### src/rtl/s_chunk_packer_pkg.sv
`default_nettype none
// ---------------------------------------------------------------------------
// s_chunk_packer_pkg : shared sizes, base codes and packer states
// Revision: 1.0
// ---------------------------------------------------------------------------
package s_chunk_packer_pkg;

  localparam int PE_ARRAY_SIZE     = 16;
  localparam int PE_ARRAY_SIZE_LOG = 4;

  localparam logic [1:0] BASE_A = 2'd0;
  localparam logic [1:0] BASE_C = 2'd1;
  localparam logic [1:0] BASE_G = 2'd2;
  localparam logic [1:0] BASE_T = 2'd3;

  typedef enum logic [1:0] {
    ST_IDLE  = 2'd0,
    ST_LOAD  = 2'd1,
    ST_DRAIN = 2'd2,
    ST_DONE  = 2'd3
  } state_t;

endpackage
`default_nettype wire

### src/rtl/s_chunk_reg.sv
`default_nettype none
// ---------------------------------------------------------------------------
// s_chunk_reg : valid-tagged chunk + count register (slot write, seal, load)
// Revision: 1.0
// ---------------------------------------------------------------------------
module s_chunk_reg #(
  parameter int SLOTS  = 16,
  parameter int SLOT_W = 4
) (
  input  logic               clk,
  input  logic               rst_n,
  input  logic               clear,
  input  logic               load,
  input  logic [2*SLOTS-1:0] load_data,
  input  logic [SLOT_W:0]    load_cnt,
  input  logic               wr_en,
  input  logic [SLOT_W-1:0]  wr_slot,
  input  logic [1:0]         wr_base,
  input  logic               seal,
  input  logic [SLOT_W:0]    seal_cnt,
  output logic [2*SLOTS-1:0] data,
  output logic [SLOT_W:0]    cnt,
  output logic               valid
);

  // Clearing zeroes the data so a partial chunk always has empty upper slots.
  always_ff @(posedge clk) begin
    if (!rst_n || clear) begin
      data  <= '0;
      cnt   <= '0;
      valid <= 1'b0;
    end else if (load) begin
      data  <= load_data;
      cnt   <= load_cnt;
      valid <= 1'b1;
    end else begin
      if (wr_en) begin
        data[{wr_slot, 1'b0} +: 2] <= wr_base;
      end
      if (seal) begin
        cnt   <= seal_cnt;
        valid <= 1'b1;
      end
    end
  end

endmodule
`default_nettype wire

### src/rtl/s_chunk_packer.sv
`default_nettype none
// ---------------------------------------------------------------------------
// s_chunk_packer : packs a 2-bit base stream into PE-array-sized chunks and
//                  answers chunk requests from a two-deep pack/hold buffer
// Revision: 1.0
// ---------------------------------------------------------------------------
module s_chunk_packer #(
  parameter int PE_ARRAY_SIZE     = s_chunk_packer_pkg::PE_ARRAY_SIZE,
  parameter int PE_ARRAY_SIZE_LOG = s_chunk_packer_pkg::PE_ARRAY_SIZE_LOG
) (
  input  logic                         clk,
  input  logic                         rst_n,
  input  logic                         i_start,
  input  logic [1:0]                   i_base,
  input  logic                         i_base_valid,
  input  logic                         i_base_last,
  output logic                         o_base_ready,
  input  logic                         i_request_s,
  output logic [PE_ARRAY_SIZE*2-1:0]   o_s,
  output logic [PE_ARRAY_SIZE_LOG:0]   o_s_valid,
  output logic                         o_s_ack,
  output logic                         o_busy
);
  import s_chunk_packer_pkg::*;

  localparam logic [PE_ARRAY_SIZE_LOG-1:0] LAST_SLOT = PE_ARRAY_SIZE_LOG'(PE_ARRAY_SIZE - 1);

  state_t                         state;
  logic                           pending;
  logic [PE_ARRAY_SIZE_LOG-1:0]   pack_ptr;

  logic [PE_ARRAY_SIZE*2-1:0]     pack_data;
  logic [PE_ARRAY_SIZE_LOG:0]     pack_cnt;
  logic                           pack_valid;
  logic [PE_ARRAY_SIZE*2-1:0]     hold_data;
  logic [PE_ARRAY_SIZE_LOG:0]     hold_cnt;
  logic                           hold_valid;

  logic                           base_ready;
  logic                           accept;
  logic                           seal;
  logic [PE_ARRAY_SIZE_LOG:0]     seal_cnt;
  logic                           req;
  logic                           serve;
  logic                           move;
  logic                           zero_resp;

  assign base_ready = (state == ST_LOAD) && !pack_valid;
  assign accept     = i_base_valid && base_ready;
  assign seal       = accept && ((pack_ptr == LAST_SLOT) || i_base_last);
  assign seal_cnt   = {1'b0, pack_ptr} + (PE_ARRAY_SIZE_LOG+1)'(1);
  assign req        = i_request_s || pending;
  assign serve      = req && hold_valid;
  // The pack stage moves forward whenever the hold stage is free or being emptied now.
  assign move       = pack_valid && (!hold_valid || serve);
  assign zero_resp  = req && !hold_valid &&
                      (((state == ST_DRAIN) && !pack_valid) || (state == ST_DONE));

  assign o_base_ready = base_ready;
  assign o_busy       = (state == ST_LOAD) || (state == ST_DRAIN);

  s_chunk_reg #(
    .SLOTS  (PE_ARRAY_SIZE),
    .SLOT_W (PE_ARRAY_SIZE_LOG)
  ) u_pack (
    .clk       (clk),
    .rst_n     (rst_n),
    .clear     (i_start || move),
    .load      (1'b0),
    .load_data ('0),
    .load_cnt  ('0),
    .wr_en     (accept && !i_start),
    .wr_slot   (pack_ptr),
    .wr_base   (i_base),
    .seal      (seal && !i_start),
    .seal_cnt  (seal_cnt),
    .data      (pack_data),
    .cnt       (pack_cnt),
    .valid     (pack_valid)
  );

  s_chunk_reg #(
    .SLOTS  (PE_ARRAY_SIZE),
    .SLOT_W (PE_ARRAY_SIZE_LOG)
  ) u_hold (
    .clk       (clk),
    .rst_n     (rst_n),
    .clear     (i_start || (serve && !move)),
    .load      (move && !i_start),
    .load_data (pack_data),
    .load_cnt  (pack_cnt),
    .wr_en     (1'b0),
    .wr_slot   ('0),
    .wr_base   (2'b00),
    .seal      (1'b0),
    .seal_cnt  ('0),
    .data      (hold_data),
    .cnt       (hold_cnt),
    .valid     (hold_valid)
  );

  always_ff @(posedge clk) begin
    if (!rst_n) begin
      state     <= ST_IDLE;
      pending   <= 1'b0;
      pack_ptr  <= '0;
      o_s       <= '0;
      o_s_valid <= '0;
      o_s_ack   <= 1'b0;
    end else if (i_start) begin
      state    <= ST_LOAD;
      pending  <= 1'b0;
      pack_ptr <= '0;
      o_s_ack  <= 1'b0;
    end else begin
      o_s_ack <= 1'b0;

      if (accept) begin
        pack_ptr <= seal ? '0 : pack_ptr + 1'b1;
        if (i_base_last) begin
          state <= ST_DRAIN;
        end
      end

      if (serve) begin
        o_s       <= hold_data;
        o_s_valid <= hold_cnt;
        o_s_ack   <= 1'b1;
        pending   <= 1'b0;
      end else if (zero_resp) begin
        o_s       <= '0;
        o_s_valid <= '0;
        o_s_ack   <= 1'b1;
        pending   <= 1'b0;
        state     <= ST_DONE;
      end else if (i_request_s &&
                   ((state == ST_LOAD) || ((state == ST_DRAIN) && pack_valid))) begin
        pending <= 1'b1;
      end
    end
  end

endmodule
`default_nettype wire

### config.mk
export PLATFORM = ihp-sg13g2
export DESIGN_NAME = s_chunk_packer
export DESIGN_NICKNAME = d
export VERILOG_FILES = /design/src/rtl/s_chunk_packer_pkg.sv /design/src/rtl/s_chunk_reg.sv /design/src/rtl/s_chunk_packer.sv
export SDC_FILE = /design/constraint.sdc
export NUM_CORES = 1
export LEC_CHECK = 0
export ABC_AREA = 1
export BUFFER_PORTS_ARGS = -buffer_cell sg13g2_buf_2
export CAP_MARGIN = 15
export CORE_ASPECT_RATIO = 0.9
export CORE_UTILIZATION = 41
export DETAILED_ROUTE_END_ITERATION = 16
export GPL_TIMING_DRIVEN = 0
export HOLD_SLACK_MARGIN = 0.06
export PLACE_DENSITY = 0.61
export SLEW_MARGIN = 15
export SYNTH_ARGS = -nofsm -noshare
export SYNTH_HDL_FRONTEND = slang
export SYNTH_HIERARCHICAL = 1
export SYNTH_SLANG_ARGS = --single-unit
### constraint.sdc
create_clock -name clk -period 1.2 [get_ports clk]
set_input_delay 0.12 -clock clk [delete_from_list [all_inputs] [get_ports clk]]
set_output_delay 0.12 -clock clk [all_outputs]
set_load 0.03 [all_outputs]
### ihp-sg13g2_excerpts/config.mk
# Some lines of ihp-sg13g2/config.mk
# A value set with ?= is a default, which the design's own settings replace.
export DONT_USE_CELLS += \
sg13g2_lgcp_1 \
sg13g2_sighold \
sg13g2_slgcp_1 \
sg13g2_dfrbp_2
export IO_PLACER_V ?= Metal2
export IO_PLACER_H ?= Metal3
export CORE_MARGIN ?= 17.5
export PLACE_DENSITY ?= 0.65
export MIN_ROUTING_LAYER    ?= Metal2
export MAX_ROUTING_LAYER    ?= Metal5
### ihp-sg13g2_excerpts/tech.lef
# Some lines of ihp-sg13g2/lef/sg13g2_tech.lef
LAYER Metal2
  TYPE ROUTING ;
  DIRECTION VERTICAL ;
  PITCH 0.48 ;
  WIDTH 0.20 ;
END Metal2
LAYER Metal3
  TYPE ROUTING ;
  DIRECTION HORIZONTAL ;
  PITCH 0.42 ;
  WIDTH 0.20 ;
END Metal3
LAYER Metal4
  TYPE ROUTING ;
  DIRECTION VERTICAL ;
  PITCH 0.48 ;
  WIDTH 0.20 ;
END Metal4
LAYER Metal5
  TYPE ROUTING ;
  DIRECTION HORIZONTAL ;
  PITCH 0.42 ;
  WIDTH 0.20 ;
END Metal5
# Some lines of ihp-sg13g2/lef/sg13g2_stdcell.lef
SITE CoreSite
  CLASS CORE ;
  SIZE 0.48 BY 3.78 ;
END CoreSite
### ihp-sg13g2_excerpts/setRC.tcl
# Some lines of ihp-sg13g2/setRC.tcl
# Resistance in kohm and capacitance in pF, per um of wire. Final timing uses extracted values instead.
set_layer_rc -layer Metal2 -resistance 2.53519E-03 -capacitance 1.69121E-04
set_layer_rc -layer Metal3 -resistance 1.54329E-03 -capacitance 1.82832E-04
set_layer_rc -layer Metal4 -resistance 6.31424E-04 -capacitance 1.66454E-04
set_layer_rc -layer Metal5 -resistance 6.84051E-04 -capacitance 8.57431E-05
set_wire_rc -signal -resistance 2.07259E-03 -capacitance 1.73072E-04
set_wire_rc -clock -resistance 2.48603E-03 -capacitance 1.44812E-04
### ihp-sg13g2_excerpts/cells.lib
/* An excerpt, not the whole library; the values are those that the flow read. It holds, for a
   selection of cell families, the type with the most instances after synthesis of the first run. It
   also covers part of the worst setup path after synthesis of the first run. Some of that path's
   arcs have their delay table, in full. Other cells, attributes and tables are omitted. */
/* ihp-sg13g2/lib/sg13g2_stdcell_typ_1p20V_25C.lib */
library (sg13g2_stdcell_typ_1p20V_25C) {
  delay_model : table_lookup;
  capacitive_load_unit (1,pf);
  leakage_power_unit : "1pW";
  time_unit : "1ns";
  voltage_unit : "1V";
  input_threshold_pct_fall : 50;
  input_threshold_pct_rise : 50;
  nom_temperature : 25;
  nom_voltage : 1.2;
  output_threshold_pct_fall : 50;
  output_threshold_pct_rise : 50;
  slew_lower_threshold_pct_fall : 20;
  slew_lower_threshold_pct_rise : 20;
  slew_upper_threshold_pct_fall : 80;
  slew_upper_threshold_pct_rise : 80;
  operating_conditions (sg13g2_stdcell_typ_1p20V_25C) {
    process : 1;
    temperature : 25;
    voltage : 1.2;
  }
  lu_table_template (TIMING_DELAY_7x7ds1) {
    variable_1 : input_net_transition;
    variable_2 : total_output_net_capacitance;
  }
  cell (sg13g2_a21oi_1) {
    area : 9.072;
    cell_leakage_power : 114.477;
    pin (Y) {
      direction : "output";
      function : "!((A1*A2)+B1)";
      max_capacitance : 0.3;
    }
    pin (A1) {
      direction : "input";
      capacitance : 0.00301392;
      rise_capacitance : 0.00298592;
      fall_capacitance : 0.00304192;
    }
    pin (A2) {
      direction : "input";
      capacitance : 0.00304949;
      rise_capacitance : 0.00309582;
      fall_capacitance : 0.00300316;
    }
    pin (B1) {
      direction : "input";
      capacitance : 0.00287829;
      rise_capacitance : 0.0029488;
      fall_capacitance : 0.00280779;
    }
  }
  cell (sg13g2_dfrbpq_1) {
    area : 48.9888;
    cell_leakage_power : 510.516;
    pin (Q) {
      direction : "output";
      function : "IQ";
      max_capacitance : 0.3;
    }
    pin (CLK) {
      direction : "input";
      capacitance : 0.00276968;
      rise_capacitance : 0.00296935;
      fall_capacitance : 0.00253673;
    }
    pin (D) {
      direction : "input";
      capacitance : 0.00141962;
      rise_capacitance : 0.00140953;
      fall_capacitance : 0.00142972;
    }
    pin (RESET_B) {
      direction : "input";
      capacitance : 0.00508666;
      rise_capacitance : 0.00509659;
      fall_capacitance : 0.00507838;
    }
    ff (IQ,IQN) {
      clear : "RESET_B'";
      clocked_on : "CLK";
      next_state : "D";
    }
  }
  cell (sg13g2_inv_2) {
    area : 7.2576;
    pin (Y) {
      direction : "output";
      function : "!(A)";
      max_capacitance : 0.6;
      timing () {
        related_pin : "A";
        timing_sense : negative_unate;
        timing_type : combinational;
        cell_fall (TIMING_DELAY_7x7ds1) {
          index_1 ("0.0186, 0.0966, 0.174, 0.3294, 0.6408, 1.263, 2.5074");
          index_2 ("0.001, 0.0468, 0.078, 0.1296, 0.216, 0.36, 0.6");
          values ( \
            "0.0173028, 0.0716669, 0.106156, 0.163123, 0.258475, 0.417396, 0.68226", \
            "0.0342181, 0.117249, 0.15504, 0.213225, 0.308645, 0.46743, 0.732307", \
            "0.0429622, 0.15119, 0.195612, 0.259395, 0.357625, 0.516723, 0.781222", \
            "0.0539328, 0.201876, 0.259013, 0.336465, 0.4471, 0.613105, 0.878538", \
            "0.0687964, 0.27678, 0.354385, 0.456963, 0.594909, 0.787725, 1.07158", \
            "0.0883517, 0.380479, 0.491683, 0.632519, 0.819937, 1.06572, 1.40555", \
            "0.113438, 0.515765, 0.676644, 0.88139, 1.14059, 1.48104, 1.92428" \
          );
        }
      }
    }
    pin (A) {
      direction : "input";
      capacitance : 0.00567488;
      rise_capacitance : 0.0057764;
      fall_capacitance : 0.00557335;
    }
  }
  cell (sg13g2_nand2_1) {
    area : 7.2576;
    cell_leakage_power : 81.2456;
    pin (Y) {
      direction : "output";
      function : "!(A*B)";
      max_capacitance : 0.3;
    }
    pin (A) {
      direction : "input";
      capacitance : 0.00288593;
      rise_capacitance : 0.00292764;
      fall_capacitance : 0.00284422;
    }
    pin (B) {
      direction : "input";
      capacitance : 0.00297812;
      rise_capacitance : 0.00309603;
      fall_capacitance : 0.0028602;
    }
  }
  cell (sg13g2_nor2_1) {
    area : 7.2576;
    cell_leakage_power : 82.9235;
    pin (Y) {
      direction : "output";
      function : "!(A+B)";
      max_capacitance : 0.3;
      timing () {
        related_pin : "B";
        timing_sense : negative_unate;
        timing_type : combinational;
        cell_rise (TIMING_DELAY_7x7ds1) {
          index_1 ("0.0186, 0.0966, 0.174, 0.3294, 0.6408, 1.263, 2.5074");
          index_2 ("0.001, 0.0234, 0.039, 0.0648, 0.108, 0.18, 0.3");
          values ( \
            "0.0354437, 0.167884, 0.257977, 0.406183, 0.654438, 1.06774, 1.75696", \
            "0.0583183, 0.203188, 0.293381, 0.442158, 0.690831, 1.10461, 1.79402", \
            "0.0706742, 0.236449, 0.327929, 0.476635, 0.725244, 1.14, 1.82824", \
            "0.0875366, 0.294866, 0.395804, 0.54924, 0.798443, 1.21217, 1.90141", \
            "0.110238, 0.382659, 0.507416, 0.682432, 0.944948, 1.36212, 2.05097", \
            "0.139966, 0.503209, 0.664244, 0.885028, 1.19355, 1.64636, 2.34522", \
            "0.178398, 0.659607, 0.878351, 1.16965, 1.5666, 2.11326, 2.89652" \
          );
        }
      }
    }
    pin (A) {
      direction : "input";
      capacitance : 0.00304068;
      rise_capacitance : 0.00301218;
      fall_capacitance : 0.00306918;
    }
    pin (B) {
      direction : "input";
      capacitance : 0.00291906;
      rise_capacitance : 0.00299277;
      fall_capacitance : 0.00284534;
    }
  }
}
; Word-level counts from Yosys, hierarchy flattened
; Cells that the tools add are included.
[word_totals]
out_inout_bits = 40
ff_bits = 121
input_bits = 8
wordCells = 70
[op_classes]
shift = 2
mux = 13
n_addsub = 3
bitwise = 2
reduce_logical = 33
eq_ne = 4
[op_table]
columns = operator, n
row1 = 2-to-1 mux 32 bit, 2
row2 = bitwise mux 32 bit, 1
row3 = variable shift 2 x 7 -> 32 bit (first input constant), 1
row4 = variable part select 2 x 7 -> 32 bit, 1
row5 = logical AND 1 bit, 14
row6 = logical OR 1 bit, 10
row7 = 2-to-1 mux 5 bit, 2
row8 = 2-to-1 mux 2 bit, 4
row9 = negator 5 -> 7 bit, 1
row10 = adder 4 x 1 -> 5 bit (second input constant), 1
row11 = zero test 1 bit, 5
row12 = adder 4 x 1 -> 4 bit (second input constant), 1
row13 = equality test 2 bit (second input constant), 2
row14 = equality test 4 bit (second input constant), 1
row15 = 2-to-1 mux 4 bit, 1
row16 = OR reduction 4 bit, 1
row17 = 2-to-1 mux 1 bit, 3
row18 = equality test 2 x 1 -> 1 bit (second input constant), 1
row19 = NOT 1 bit, 2
row20 = AND reduction 2 bit, 1
row21 = nonzero test 2 bit, 1
row22 = OR reduction 2 bit, 1

; Depth between registers and ports, before layout
; Gate-level depths: netlist of the first run.
[logic_depth]
word_depth = 8
ltp_mapped = 11
ltp_nobuf = 11

; Modules after synthesis
; Netlist of the first run, hierarchy kept.
[by_module_without_submodules]
columns = mod, area_each_um2, instances, seq_area_each_um2, cells_each
row1 = s_chunk_reg at u_hold, 4236.4, 1, 1861.6, 318
row2 = s_chunk_reg at u_pack, 4210.9, 1, 1861.6, 320
row3 = s_chunk_packer, 3797.5, 1, 2204.5, 236

; Worst setup path after synthesis of the first run
; No wires, ideal clock.
[synth_path]
path_kind = register to register
from = register state[0]
to = register u_pack.data[20]
t_required_ps = 1074
path_slack_ps = -345
setup_ps = 126
path_stages_with_launch = 11
arrival_ps = 1419
path_buffers = 0
path_cell_list = dfrbpq_1 > inv_2 > nor3_1 > nand2_2 > nor2_1 > nand2_1 > inv_1 > a21oi_1 > inv_1 > nand3_1 > a21oi_1
[synth_between]
elab_chain_cells = 4
[synth_rtl]
columns = element, line
row1 = start: declaration, s_chunk_packer.sv:28  ; state_t state;
row2 = start signal: assignment, s_chunk_packer.sv:104  ; state <= ST_IDLE;
row3 = start signal: assignment, s_chunk_packer.sv:111  ; state <= ST_LOAD;
row4 = start signal: assignment, s_chunk_packer.sv:121  ; state <= ST_DRAIN;
row5 = equality test 2 x 1 -> 1 bit, s_chunk_packer.sv:48  ; assign base_ready = (state == ST_LOAD) && !pack_valid;
row6 = logical AND 1 bit, s_chunk_packer.sv:48
row7 = named net o_base_ready, s_chunk_packer.sv:17  ; output logic o_base_ready,
row8 = logical AND 1 bit, s_chunk_packer.sv:49  ; assign accept = i_base_valid && base_ready;
row9 = logical AND 1 bit, s_chunk_packer.sv:72  ; .wr_en (accept && !i_start),
row10 = end signal: assignment, s_chunk_reg.sv:33  ; data <= load_data;
row11 = end signal: indexed assignment, s_chunk_reg.sv:38  ; data[{wr_slot, 1'b0} +: 2] <= wr_base;
row12 = end: declaration, s_chunk_reg.sv:21  ; output logic [2*SLOTS-1:0] data,
; The timed path passes the listed nets, and every way through them passes these cells.
; A chain may end at the register's enable or synchronous reset.

; Worst setup path after layout of the first run
[layout_path]
from = register u_pack.valid
to = register pending
[layout_between]
elab_chain_cells = 5
elab_cells_between_ends = 8
cone_classes = reduce/logical: 8
[layout_rtl]
columns = element, line
row1 = start: declaration, s_chunk_reg.sv:23  ; output logic valid
row2 = start signal: assignment, s_chunk_reg.sv:31  ; valid <= 1'b0;
row3 = start signal: assignment, s_chunk_reg.sv:35  ; valid <= 1'b1;
row4 = start signal: assignment, s_chunk_reg.sv:42  ; valid <= 1'b1;
row5 = zero test 1 bit, s_chunk_packer.sv:57  ; (((state == ST_DRAIN) && !pack_valid) || (state == ST_DONE));
row6 = logical AND 1 bit, s_chunk_packer.sv:57
row7 = logical OR 1 bit, s_chunk_packer.sv:57
row8 = logical AND 1 bit, s_chunk_packer.sv:56  ; assign zero_resp = req && !hold_valid &&
row9 = OR reduction 4 bit (no source line), n/a
row10 = end signal: assignment, s_chunk_packer.sv:105  ; pending <= 1'b0;
row11 = end signal: assignment, s_chunk_packer.sv:112  ; pending <= 1'b0;
row12 = end signal: assignment, s_chunk_packer.sv:129  ; pending <= 1'b0;
row13 = end: declaration, s_chunk_packer.sv:29  ; logic pending;
; Parallel ways exist; a longest one is shown, timed or not.

; The excerpt's cells in the synthesized netlist of the first run
[synth_cells_by_type]
columns = cell_type, n, total_area_um2
row1 = nand2_1, 189, 1371.7
row2 = dfrbpq_1, 121, 5927.6
row3 = a21oi_1, 120, 1088.6
row4 = nor2_1, 75, 544.3
row5 = inv_2, 3, 21.8
row6 = other types (22), 366, 3290.7
row7 = all cells, 874, 12244.8

; Cell delays on the worst setup path before layout of the first run
; No wires, ideal clock.
[synth_path_start]
path_kind = register to register
launch_clk_at_ns = 0.0000
[synth_arcs]
columns = cell_type, arc, edges, in_slew_ns, output_load_pF, arc_delay_ns, out_arrival_ns
row1 = dfrbpq_1, CLK->Q, rise->rise, 0.0000, 0.0145, 0.1867, 0.1867
row2 = inv_2, A->Y, rise->fall, 0.0691, 0.0057, 0.0357, 0.2224
row3 = nor3_1, C->Y, fall->rise, 0.0237, 0.0357, 0.3654, 0.5878
row4 = nand2_2, A->Y, rise->fall, 0.4715, 0.0174, 0.1632, 0.7510
row5 = nor2_1, B->Y, fall->rise, 0.1306, 0.0121, 0.1404, 0.8914
row6 = nand2_1, B->Y, rise->fall, 0.1316, 0.0154, 0.1390, 1.0304
row7 = inv_1, A->Y, fall->rise, 0.1083, 0.0124, 0.0876, 1.1181
row8 = a21oi_1, A2->Y, rise->fall, 0.0727, 0.0089, 0.0991, 1.2172
row9 = inv_1, A->Y, fall->rise, 0.0859, 0.0062, 0.0568, 1.2740
row10 = nand3_1, C->Y, rise->fall, 0.0461, 0.0030, 0.0787, 1.3527
row11 = a21oi_1, A1->Y, fall->rise, 0.0697, 0.0014, 0.0663, 1.4190
[synth_capture]
arrival_ns = 1.4190
t_required_ns = 1.0739
path_slack_ns = -0.3451

==> results.md, run 1 <==
* Netlist cell types at 27
* Crit share post-route at 1.08
* VDD IR max at 13.2 mV
* Worst EP arrival at 1.53 ns
* Aggregate global routing overflow at 0
* Most frequent cells in the layout: nand2_1 (159), tiehi (121), dfrbpq_1 (115)
* Max Slew Vio Count at 0
* Crit. Startpoint: u_pack/valid$_SDFFE_PP0P_
* Clk Tree Root Cell: buf_8
* H-tree levels at 5
* Setup TNS Final at -1.61 ns
* Lkg Pwr at about 840 nW
* Most common cell after layout, fill and taps aside: nand2_1
* Die footprint at 43200 um^2
* Failing checks: max-fanout violations, negative setup slack
* CP required at 1.43 ns
* Hold Path Depth at 4
* Fin Clk Skew at 0.0149 ns
* Grt peak-use layer: Metal2
* Netlist Area Pre-Place at 12200 um^2
* Fillers at between 1500 and 2000
* Vias per std cell at 5.27
* Via count at 6850
* WS Path Type: flop to flop
* Most repeated library cell on the critical path: buf_1
* F_max at 769 MHz
* Core area at 29500 um^2
* Critical path's largest stage delay at 0.20 ns
* Residual DRC at 0
* Critical Path End Type: flop
* R2R depth at 14
* Starting density of the core at 0.415
* Die Ht at 199 um
* Area occupied by multi-input gates at 5830 um^2
* Gpl congestion at 0.480
* Hold Path Origin: rst_n
* Slew @ Worst Pin at 0.365 ns
* Die width at 217 um
* Power Dens Cells at 661 nW/um^2
* RSZ-0062 raised after global routing: true
* MaxCap Viol Count at 0
* Crit start category: flop
* CP Max Fanout at 4
* Skew-Pair Late Insertion Delay at approximately 0.37 ns
* CTS Buffer Depth at 3
* CTS Buf Count at between 40 and 50
* Antenna viol nets, final at 0
* Critical-path top delay cell: dfrbpq_2
* Routed WL at 28700 um
* Pins over their fanout limit at 1
* Port bufs at 47
* Synth Area per Inst at around 14 um^2
* Crit path time final at 1.30 ns
* YS warnings at 5
* Area Growth Syn to Fin at 47.1%
* 1st-iter DRT viols at 363
* GR Util Metal3 at 0.141
* First-pass GRT wire length at around 43000 um
* Vias in the first global route at 6818
* Slew Limit Headroom at 0.854
* HP Class: input port to flop
* GR Util Metal2 at 0.215
* N_taps at 0
* TritonRoute pass-1 iters at 7
* Row count at 43
* Largest net degree at the start of global routing at 17
* Routed len/inst at 22.1 um
* CP Cell Sequence: buf_1 > inv_2 > buf_1 > buf_1 > buf_1 > buf_1 > buf_1 > buf_1 > buf_1 > buf_1 > buf_1 > a21oi_1 > a21oi_1 > nor3_1
* Initial antenna violation count at 0
* Register area at 5940 um^2
* Setup WS post-layout at -0.101 ns
* Power Total at 11.9 mW
* Share of layout cells above drive strength 1 at 0.237
* Nets at 1302
* # IOs at between 40 and 50
* Synth Register Bits at between 100 and 150
* Outcome: complete, but fails checks
* Hold Vio Cnt, Final at 0
* Hpwl dp at 20800 um
* CTS tree: done
* Seq/Total Area, Yosys at 0.484
* N_diodes at 0
* Clock-pin slew on the worst setup and hold paths at 0.02 ns
* Grt Metal4 use at 0.000623
* Reg-to-reg startpoint: u_pack/valid$_SDFFE_PP0P_
* Final setup vio count at 49
* GR Util All Layers at 0.0871
* Clk sink count at 121
* Synth Instances at ~900
* Place WS at -0.493 ns
-- per-layer routing --
metal | routed length, um | vias to the layer above | part of all wire
Metal2 | 14900 | 3001 | 0.52
Metal4 | 1220 | 0 | 0.043
Metal3 | 12600 | 210 | 0.44
Metal1 | - | 3639 | -
Metal5 | 0 | - | 0
-- sequential cells by signal, summed over array words and instances, names as in the netlist --
name / count
pack_ptr: 4
o_s_valid: 5
o_s_ack: 1
u_hold/data: 32
state: 2
u_hold/cnt: 5
u_pack/data: 32
u_pack/valid: 1
u_hold/valid: 1
pending: 1
u_pack/cnt: 5
o_s: 32
-- synthesized netlist by cell type --
library cell	number	area, um^2
nand2_1	189	1370
dfrbpq_1	121	5930
a21oi_1	120	1090
nand3_1	110	998
nor2_1	75	544
inv_1	67	365
nor2b_1	35	318
buf_1	23	167
o21ai_1	21	191
nand2b_1	17	154
a22oi_1	16	174
nor3_1	12	109
nand2_2	11	120
nand4_1	10	109
nor2_2	9	98.0
buf_2	6	54.4
buf_4	6	87.1
buf_8	5	118
a21oi_2	4	58.1
xnor2_1	4	58.1
inv_2	3	21.8
tiehi	3	21.8
inv_8	2	36.3
nor2b_2	2	25.4
a21o_1	1	12.7
inv_4	1	10.9
tielo	1	7.26
-- worst paths after layout --
| path | slack (ns) | end |
|---|---|---|
| worst max-delay path | -0.10 | pending$_SDFFE_PP0P_ |
| worst min-delay path | 0.09 | o_s[15]$_SDFFE_PN0P_ |
| worst max register to register | -0.10 | pending$_SDFFE_PP0P_ |
| worst min register to register | 0.29 | o_s[15]$_SDFFE_PN0P_ |
-- power by group --
part	switching (mW)	internal [mW]
sequential	0.0296	5.54
combinational	0.456	0.306
clock	1.60	3.97
-- cell families (layout without fill, tap and decap cells) --
group	count (synthesis)	in the layout	synth area share
xor gates and xnor gates	4	4	0.00474
DFF	121	121	0.484
other	4	202	0.00237
buffers and inverters	113	341	0.0702
and+or+nand+nor	470	470	0.314
AOI/OAI and AO/OA	162	162	0.124
-- worst max-delay path: cells and delay by family, from the launching register on --
family                 cells  cell delay (ns)
buffers and inverters     11             0.74
DFF                        1             0.20
AOI/OAI and AO/OA          2             0.14
and+or+nand+nor            1             0.08
-- cell type report --
class / count / area share
tie cells: 202 / 0.0814
multi-input cells: 636 / 0.324
plain buffers: 38 / 0.0383
clock inverters: 7 / 0.00212
clock buffers: 50 / 0.0839
repair buffers: 173 / 0.114
inverters: 73 / 0.0274
flip-flops and latches: 121 / 0.330
-- stage by stage --
| step | hold slack [ns] | cells | cell area (um^2) | util |
|---|---|---|---|---|
| final | 0.0901 | 1300 | 18000 | 0.611 |
| after global routing | 0.0711 | 1300 | 18000 | 0.611 |
| after CTS | 0.0717 | 1261 | 16800 | 0.570 |
| after detailed placement | 0.285 | 1157 | 14400 | 0.490 |
| after global placement | 0.279 | 1119 | 14200 | 0.480 |
| after floorplan | 0.234 | 1072 | 13700 | - |
-- what timing repair did --
item | 4_1_cts | 5_1_grt
hold buffers | 7 | 0
endpoints found under the hold margin | 13 | 0
gates resized for setup | 96 | 131
pin swaps | 39 | 65
setup buffers | 41 | 41
endpoints found under the setup margin | 110 | 103
(Power assumes the default switching activity.)
==> run 2: changes to the inputs <==
- CORE_MARGIN: default -> 22
==> run 2 against run 1 <==
- the run still ends with max-fanout violations, negative setup slack unresolved
- clock power about the same
- setup slack worse by 0.011 ns
- die area up 8.9%
- sequential cell count unchanged
- final cell count down 1.2%
- clock skew up 0.0061 ns
- sequential share of layout area up 1.0 points
- combinational power down 6.3%
- critical path type is now input port to flop
==> results.md, run 2 (same netlist as run 1, synthesis figures left out) <==
* Int Pwr at 9.79 mW
* Routed len/inst at between 20 and 25 um
* Worst EP arrival at between 1.5 and 2 ns
* HP Class: input port to flop
* Nets at 1286
* Fin Clk Skew at 0.0211 ns
* Fin util at 0.591
* Antenna viol nets, final at 0
* Largest registers: o_s x32, u_hold/data x32, u_pack/data x32
* Largest net degree at the start of global routing at 17
* Initial antenna violation count at 0
* Crit. Startpoint: rst_n
* R2R depth at 10
* Skew-Pair Late Insertion Delay at between 0.3 and 0.4 ns
* Reg-to-reg startpoint: u_pack/valid$_SDFFE_PP0P_
* Gate power share at 0.060
* Max Slew Vio Count at 0
* Seq pwr share at 0.470
* Clk sink count at between 100 and 150
* R2r setup slk at -0.11 ns
* Die width at roughly 230 um
* Gpl congestion at 0.524
* WS Path Type: input port to flop
* Port bufs at 47
* Worst reg2reg path endpoint: u_pack/data[29]$_SDFFE_PP0P_
* Hpwl dp at about 21000 um
* 1st-iter DRT viols at 368
* Clk pwr share at 0.470
* Sw Ratio at 0.174
* Outcome: complete, but fails checks
* N_diodes at 0
* RSZ-0062 raised after global routing: true
* Clk Tree Root Cell: buf_8
* CTS Buf Count at 49
* N_taps at 0
* Crit share post-route at 1.09
* Via count at 6685
* Hold Vio Cnt, Final at 0
* Most common cell after layout, fill and taps aside: nand2_1
* Hold Path Depth at 4
* Most frequent cells in the layout: nand2_1 (169), tiehi (121), dfrbpq_1 (115)
* Hold Path Origin: i_request_s
* Clock-pin slew on the worst setup and hold paths at 0.02 ns
* Final setup vio count at 55
* Lkg Pwr at 865 nW
* Sw Pwr at 2.06 mW
* Routed WL at 28000 um
* Slew @ Worst Pin at 0.375 ns
* VDD IR max at 11.2 mV
* Crit start category: input port
* Slew Limit Headroom at 0.851
* Crit path time final at 1.31 ns
* CP required at ~1.5 ns
* GR Util All Layers at 0.0794
* CTS tree: done
* Pins over their fanout limit at 1
* F_max at 762 MHz
* MaxCap Viol Count at 0
* # IOs at between 40 and 50
* Setup WS post-layout at -0.112 ns
* Failing checks: max-fanout violations, negative setup slack
* Starting density of the core at 0.414
* Share of layout cells above drive strength 1 at 0.217
* Final hold slack at 0.0835 ns
* First-pass GRT wire length at 42400 um
* H-tree levels at 5
* Aggregate global routing overflow at 0
* Die footprint at about 47000 um^2
* Inst Count DP at between 1000 and 1500
* Finished Layout Cells at 1284
* Die Ht at between 200 and 250 um
* Row count at 43
* Area Growth Syn to Fin at 42.6%
* Residual DRC at 0
* Critical Path End Type: flop
* CTS Buffer Depth at 3
* Fillers at 1616
* Place WS at -0.455 ns
* Power Dens Cells at 679 nW/um^2
* TritonRoute pass-1 iters at 4
* Core area at slightly below 30000 um^2
* Vias per std cell at around 5.2
* Vias in the first global route at 6752
* CP Max Fanout at 8
* Hold worst-path end: pending$_SDFFE_PP0P_
-- run 2: layout make-up --
type                    count  area [um^2]  area share
clock buffers              50         1510      0.0865
tie cells                 202         1470      0.0839
clock inverters             7         38.1     0.00218
plain buffers              39          599      0.0343
inverters                  73          474      0.0271
flip-flops and latches    121         5940       0.340
repair buffers            156         1740      0.0994
multi-input cells         636         5700       0.327
-- run 2: timing repair --
item,4_1_cts,5_1_grt
resized for setup,82,92
pin swaps,26,34
hold buffers,6,1
setup endpoints to repair,110,103
endpoints found under the hold margin,11,2
setup buffers,38,33
-- run 2: power by group through the flow --
stage / Clock [mW] / Sequential (mW) / Combinational [mW]
floorplan: 0 / 5.60 / 0.375
global placement: 0 / 5.62 / 0.474
detailed placement: 0 / 5.61 / 0.506
CTS: 5.62 / 5.57 / 0.592
global route: 5.86 / 5.58 / 0.790
finish: 5.57 / 5.57 / 0.714
-- run 2: worst max path at each step --
stage | endpoint | slack, ns | cells past startpoint
2_1_floorplan | u_pack/data[14]$_SDFFE_PP0P_ | -0.12 | 10
3_5_place_dp | u_pack/data[14]$_SDFFE_PP0P_ | -0.46 | 12
3_3_place_gp | u_hold/data[4]$_SDFFE_PP0P_ | -0.23 | 7
6_report | o_s[2]$_SDFFE_PN0P_ | -0.11 | 8
5_1_grt | u_pack/data[28]$_SDFFE_PP0P_ | -0.24 | 9
4_1_cts | u_pack/data[0]$_SDFFE_PP0P_ | -0.08 | 10
-- run 2: routing by layer --
metal / track usage / vias up / wire [um]
Metal4: 0.000770 / 2 / 991
Metal2: 0.194 / 2925 / 14300
Metal3: 0.131 / 162 / 12700
Metal5: 0 / - / 13
Metal1: - / 3596 / -
-- run 2: stage by stage --
stage	TNS, ns	cell area (um^2)	total power, mW
finish	-3.00	17500	11.9
floorplan	-2.22	13700	5.98
global route	-9.30	17500	12.2
global placement	-12.21	14200	6.09
CTS	-2.04	16700	11.8
detailed placement	-32.32	14400	6.12
-- run 2: worst max-delay path, stage by stage --
cell and delay, ns:
buf_2 0.09, dlygate4sd3_1 0.41, inv_1 0.05, nor2_1 0.30
buf_1 0.23, buf_1 0.19, nand3_1 0.12, nand2_1 0.05
